$ cat config.mk
export PLATFORM = ihp-sg13g2
export DESIGN_NAME = fir_mac_engine
export DESIGN_NICKNAME = d
export VERILOG_FILES = /design/src/rtl/fir_pkg.sv /design/src/rtl/fir_round_sat.sv /design/src/rtl/fir_mac_engine.sv
export SDC_FILE = /design/constraint.sdc
export NUM_CORES = 2
export LEC_CHECK = 0
export ABC_AREA = 0
export BUFFER_PORTS_ARGS = -buffer_cell sg13g2_buf_2
export CAP_MARGIN = 20
export CORE_UTILIZATION = 43
export CTS_BUF_LIST = sg13g2_buf_8
export DETAILED_ROUTE_END_ITERATION = 8
export GPL_TIMING_DRIVEN = 0
export HOLD_SLACK_MARGIN = 0.03
export PLACE_DENSITY = 0.57
export SLEW_MARGIN = 40
export SYNTH_ARGS = -nofsm -noshare
export SYNTH_HDL_FRONTEND = slang
export SYNTH_HIERARCHICAL = 1
export SYNTH_SLANG_ARGS = --single-unit
$ cat constraint.sdc
create_clock -name clk -period 7.65 [get_ports clk]
set_input_delay 0 -clock clk [delete_from_list [all_inputs] [get_ports clk]]
set_output_delay 0 -clock clk [all_outputs]
set_load 0.03 [all_outputs]
$ cat src/rtl/fir_pkg.sv
// fir_pkg: shared state type, tap-index sizing and saturation modes for the FIR MAC family
package fir_pkg;
    typedef enum logic [1:0] {LOAD, IDLE, MAC, OUT} fir_state_e;
    localparam int SAT_OFF = 0;
    localparam int SAT_ON = 1;
    function automatic int tap_w(input int taps);
        return (taps < 2) ? 1 : $clog2(taps);
    endfunction
endpackage

$ cat src/rtl/fir_round_sat.sv
// fir_round_sat: round-half-up arithmetic right shift of the accumulator with optional saturation
module fir_round_sat
    import fir_pkg::*;
#(
    parameter int ACC_W = 40,
    parameter int DATA_W = 16,
    parameter int OUT_SHIFT = 15,
    parameter int SAT_EN = SAT_ON
) (
    input  logic [ACC_W-1:0]  acc,
    output logic [DATA_W-1:0] y,
    output logic              sat
);
    localparam logic [ACC_W:0] BIAS = (ACC_W + 1)'(1) << (OUT_SHIFT - 1);
    logic signed [ACC_W:0] sum;
    logic signed [ACC_W:0] shf;
    logic [ACC_W-DATA_W+1:0] hi;
    logic ovf;
    // one guard bit keeps the rounding bias from overflowing a full-scale accumulator
    assign sum = {acc[ACC_W-1], acc} + BIAS;
    assign shf = sum >>> OUT_SHIFT;
    assign hi = shf[ACC_W:DATA_W-1];
    assign ovf = (SAT_EN != 0) && !(&hi || !(|hi));
    assign sat = ovf;
    assign y = !ovf ? shf[DATA_W-1:0] :
               shf[ACC_W] ? {1'b1, {(DATA_W-1){1'b0}}} : {1'b0, {(DATA_W-1){1'b1}}};
endmodule

$ cat src/rtl/fir_mac_engine.sv
// fir_mac_engine: time-multiplexed FIR, one multiplier walks all taps per accepted sample
module fir_mac_engine
    import fir_pkg::*;
#(
    parameter int DATA_W = 16,
    parameter int COEF_W = 16,
    parameter int TAPS = 64,
    parameter int ACC_W = 40,
    parameter int OUT_SHIFT = 15,
    parameter int SAT_EN = SAT_ON
) (
    input  logic              clk,
    input  logic              fir_restn,
    input  logic [COEF_W-1:0] coef_in,
    input  logic              coef_valid,
    input  logic              coef_reload,
    output logic              coef_loaded,
    input  logic [DATA_W-1:0] x_in,
    input  logic              x_valid,
    output logic              x_ready,
    output logic [DATA_W-1:0] y_out,
    output logic              y_valid,
    output logic              y_sat
);
    localparam int TW = tap_w(TAPS);
    localparam int PW = DATA_W + COEF_W;
    localparam logic [TW-1:0] LAST = TW'(TAPS - 1);
    fir_state_e state;
    logic [TW-1:0] idx, k, head, rd;
    logic signed [COEF_W-1:0] b [TAPS];
    logic signed [DATA_W-1:0] dl [TAPS];
    logic signed [PW-1:0] prod;
    logic [ACC_W-1:0] acc;
    logic [DATA_W-1:0] r;
    logic r_sat;
    // modular result is exact because the true read index is always below TAPS
    assign rd = (head >= k) ? head - k : head - k + TW'(TAPS);
    assign prod = b[k] * dl[rd];
    fir_round_sat #(
        .ACC_W(ACC_W),
        .DATA_W(DATA_W),
        .OUT_SHIFT(OUT_SHIFT),
        .SAT_EN(SAT_EN)
    ) u_round_sat (
        .acc(acc),
        .y(r),
        .sat(r_sat)
    );
    always_ff @(posedge clk)
        if (fir_restn && state == LOAD && coef_valid && !coef_reload) b[idx] <= coef_in;
    always_ff @(posedge clk or negedge fir_restn) begin
        if (!fir_restn) begin
            state <= LOAD;
            idx <= '0;
            k <= '0;
            head <= '0;
            acc <= '0;
            coef_loaded <= 1'b0;
            x_ready <= 1'b0;
            y_out <= '0;
            y_valid <= 1'b0;
            y_sat <= 1'b0;
            for (int i = 0; i < TAPS; i++) dl[i] <= '0;
        end else if (coef_reload) begin
            state <= LOAD;
            idx <= '0;
            k <= '0;
            head <= '0;
            acc <= '0;
            coef_loaded <= 1'b0;
            x_ready <= 1'b0;
            y_valid <= 1'b0;
            for (int i = 0; i < TAPS; i++) dl[i] <= '0;
        end else begin
            y_valid <= 1'b0;
            case (state)
                LOAD: if (coef_valid) begin
                    idx <= idx + 1'b1;
                    if (idx == LAST) begin
                        coef_loaded <= 1'b1;
                        x_ready <= 1'b1;
                        state <= IDLE;
                    end
                end
                IDLE: if (x_valid) begin
                    dl[head] <= x_in;
                    acc <= '0;
                    k <= '0;
                    x_ready <= 1'b0;
                    state <= MAC;
                end
                MAC: begin
                    acc <= acc + {{(ACC_W-PW){prod[PW-1]}}, prod};
                    k <= (k == LAST) ? '0 : k + 1'b1;
                    if (k == LAST) state <= OUT;
                end
                default: begin
                    y_out <= r;
                    y_sat <= r_sat;
                    y_valid <= 1'b1;
                    head <= (head == LAST) ? '0 : head + 1'b1;
                    x_ready <= 1'b1;
                    state <= IDLE;
                end
            endcase
        end
    end
endmodule

==> summary.txt <==
Run status
  • Status: finished, violations left
  • Failing checks: fanout limit, setup timing

Timing
  • Max-fanout violation count: 4
  • Worst-case hold slack: 147.2 ps
  • RSZ-0062 raised after global routing: true
  • Fmax: about 120 MHz
  • Final period utilization: 109.2%
  • Setup slack after layout: -704.3 ps
  • Setup Viol. Count Final: 17
  • Worst Max-Slew Pin Slew: roughly 760 ps
  • Slew Viols, Final: 0
  • Final min period: around 8400 ps
  • TNS Setup: -8851 ps
  • Final number of hold-violating endpoints: 0
  • Clk_skew: 49.30 ps
  • Max-slew headroom: 69.70%

Logic synthesis
  • Yosys reg bits: about 2100
  • Yosys warnings: 4
  • Post-synthesis area per instance: between 15 and 20 um2
  • Sequential element share of the synthesized area: 46.53%
  • Synth unique cells: 41
  • Mapped Area: 0.2240 mm2
  • Syn Inst Count: about 12000

GRT
  • Total track usage: 17.03%
  • Total gr overflow: 0
  • First-pass GRT wire length: 1055000 um
  • Pin count of the biggest net entering global routing: 17
  • Antenna violations before repair: 9
  • Vias in the first global route: 105900

Floorplanning
  • Die Area: 0.5728 mm2
  • Die W: 756.8 um
  • Core area: approximately 0.52 mm2
  • Row cnt: 190
  • DIE HEIGHT: 756.8 um
  • Io pins: 57
  • Starting Density: 43.24%
  • Tap cells: 0

Power
  • NetSw: 4.076 mW
  • Comb power frac: 5.0%
  • Total power: between 20 and 25 mW
  • Reg power frac: about two thirds
  • Clock network fraction of design power: 29.9%
  • Power Density: 89.08 mW/mm2
  • Sw Ratio: 17.46%
  • Leakage power: 17650 nW
  • Internal: between 15 and 20 mW
  • Worst vdd ir: 2512 uV

Drt
  • Vias: 112100
  • Pre-antenna DRT Iters: 5
  • Routed wire length: 793400 um
  • Iteration-0 DRC Markers: 11150
  • DR vias/cell: 7.278
  • Remaining DRCs: 0
  • Post-DRT Antenna Nets: 0
  • Routed length per instance: approximately 52 um

Worst setup path
  • Crit end category: flop
  • Crit path max-delay family: buffers and inverters
  • Worst Path Max Fanout: 8
  • Top cell by count, worst path: buf_1
  • CP bufs+invs: a little under 60
  • Critical Path RT: 8120 ps
  • CP max stage cell: dfrbpq_2
  • WP data arrival: 8830 ps
  • CP startpoint kind: flop
  • Critical path type: flop to flop
  • Crit-path max cell delay: 260 ps

Finish
  • Area of the multi-input gates: about 0.10 mm2
  • Fill cells: 28760
  • Sequential cell area: about 0.10 mm2
  • Area Overhead vs Synth: 16.99%
  • Post-layout util: 50.58%
  • Final Net Count: 15380
  • Post-route cell area: 0.2621 mm2
  • Ratio of cells with drive above 1 in the final layout: 10.87%

Clocking
  • CTS Sinks: 2128
  • Clock Path Buffers: 4
  • Worst skew pair latency: just over 600 ps
  • Register clock-pin slew on the reported worst setup and hold paths: 40 ps
  • Root buf cell: buf_8
  • CTS tree: built
  • Num CTS Buffers: 337
  • H-tree lvl count: 6

Placement
  • HPWL Detailed: around 630000 um
  • DP Area: 0.2395 mm2
  • PortBufs: 39
  • Gpl congestion: roughly 0.55

Worst hold path
  • Worst Hold Class: primary input to flop

Flow run
  • Max-cap violations: 0
-- kinds of logic (layout without fill, tap and decap cells) --
logic type	Yosys count	after routing	share of synthesized area (%)
multiplexers	1855	1855	18.75
other	1	1026	0.003240
AND/OR/NAND/NOR	3449	3449	12.79
buffers and inverters	1723	3906	7.452
flip-flops	2128	2128	46.53
XOR/XNOR	547	547	3.544
AO/OA/AOI/OAI	2494	2494	10.93
-- worst min-delay path, delay by kind of cell --
kind	cells	cell delay, ps
buf+inv	3	560
compound gates	1	70
simple gates	1	80
-- cells in the final DEF (no fill, tap or decap), types with 26 or more instances in the layout --
master	instances
mux4_1	418
a221oi_1	167
nand2_2	41
buf_2	418
xnor2_1	410
buf_4	230
a22oi_1	182
mux2_1	1417
nor2_1	369
a21o_1	152
or2_1	44
nand2b_1	192
and2_1	157
or3_1	69
buf_8	674
a21oi_1	359
tiehi	1024
dlygate4sd3_1	51
nor3_1	225
buf_1	2200
nor2b_1	120
dfrbpq_1	2123
and3_1	64
inv_1	197
a21oi_2	52
o21ai_1	1576
buf_16	122
nand3_1	227
nand2_1	1696
xor2_1	137
nand4_1	71
nor3_2	26
-- cells in the mapped netlist (all sizes together) --
| master | number | area [um2] |
|---|---|---|
| nand3b | 24 | 304.8 |
| a221oi | 167 | 2424 |
| nor2b | 130 | 1190 |
| or2 | 45 | 408.2 |
| mux2 | 1437 | 26070 |
| nand2b | 192 | 1742 |
| buf | 1521 | 15580 |
| a21o | 158 | 2012 |
| and4 | 19 | 275.8 |
| a22oi | 182 | 1974 |
| nor4 | 44 | 566.1 |
| o21ai | 1576 | 14300 |
| nand2 | 1737 | 12630 |
| nor2 | 393 | 2874 |
| nand4 | 71 | 772.9 |
| a21oi | 411 | 3783 |
| tiehi | 1 | 7.258 |
| nor3 | 251 | 2357 |
| mux4 | 418 | 15930 |
| nand3 | 227 | 2059 |
| xnor2 | 410 | 5951 |
| or3 | 69 | 876.4 |
| inv | 202 | 1110 |
| and2 | 161 | 1461 |
| or4 | 18 | 261.3 |
| xor2 | 137 | 1989 |
| and3 | 68 | 863.7 |
| dfrbpq | 2128 | 104200 |
-- final timing paths --
check / start / to / slack (ps) / cells after the start
setup / recovery: k[0] / acc[9] / -700 / 79
hold / removal: x_in[14] / dl[878] / 150 / 5
setup reg to reg: k[0] / acc[9] / -700 / 79
hold reg to reg: dl[63] / dl[63] / 280 / 2
max in group asynchronous: fir_restn / dl[623] / 5640 / 8
min in group asynchronous: fir_restn / dl[310] / 430 / 3
-- state kept, by name, summed over array words and instances (netlist names) --
name / cells
acc: 40
b: 1024
coef_loaded: 1
dl: 1024
head: 6
idx: 6
k: 6
state: 2
x_ready: 1
y_out: 16
y_sat: 1
y_valid: 1
-- stage by stage --
stage | instances | setup slack [ps]
3_5_place_dp | 14320 | -4505
3_3_place_gp | 13260 | -7227
2_1_floorplan | 13220 | 1107
4_1_cts | 15290 | -397.7
5_1_grt | 15400 | -1197
6_report | 15410 | -704.3
-- per-layer routing --
| metal | part of all wire [%] | track usage, % | wire length, um | vias to the layer above |
|---|---|---|---|---|
| Metal1 | - | - | - | 49950 |
| Metal2 | 43 | 37.18 | 344300 | 54480 |
| Metal3 | 45 | 28.03 | 356300 | 7061 |
| Metal4 | 10 | 3.074 | 79250 | 618 |
| Metal5 | 1.7 | 0.7365 | 13550 | - |
-- layout make-up --
| type | instances | area share, % |
|---|---|---|
| clock buffers | 390 | 3.510 |
| repair buffers | 1818 | 7.398 |
| tie cells | 1024 | 2.836 |
| diodes | 2 | 0.004154 |
| clock inverters | 9 | 0.02146 |
| flip-flops and latches | 2128 | 39.78 |
| multi-input cells | 8345 | 39.62 |
| inverters | 202 | 0.4306 |
| plain buffers | 1487 | 6.400 |
-- power groups by stage --
stage	Clock [mW]	Combinational (mW)	Sequential (mW)
4_1_cts	6.82	1.12	15.2
5_1_grt	7.26	1.22	15.2
3_3_place_gp	0	0.919	15.7
6_report	6.99	1.16	15.2
2_1_floorplan	0	0.485	15.4
3_5_place_dp	0	1.04	15.4
-- repair_timing --
action / 4_1_cts / 5_1_grt
resized for setup: 1023 / 127
hold endpoints to repair: 545 / 2
pin swaps: 282 / 250
setup endpoints to repair: 35 / 25
hold buffers: 50 / 1
setup buffers: 569 / 264
Power figures use the tool's default switching activity.
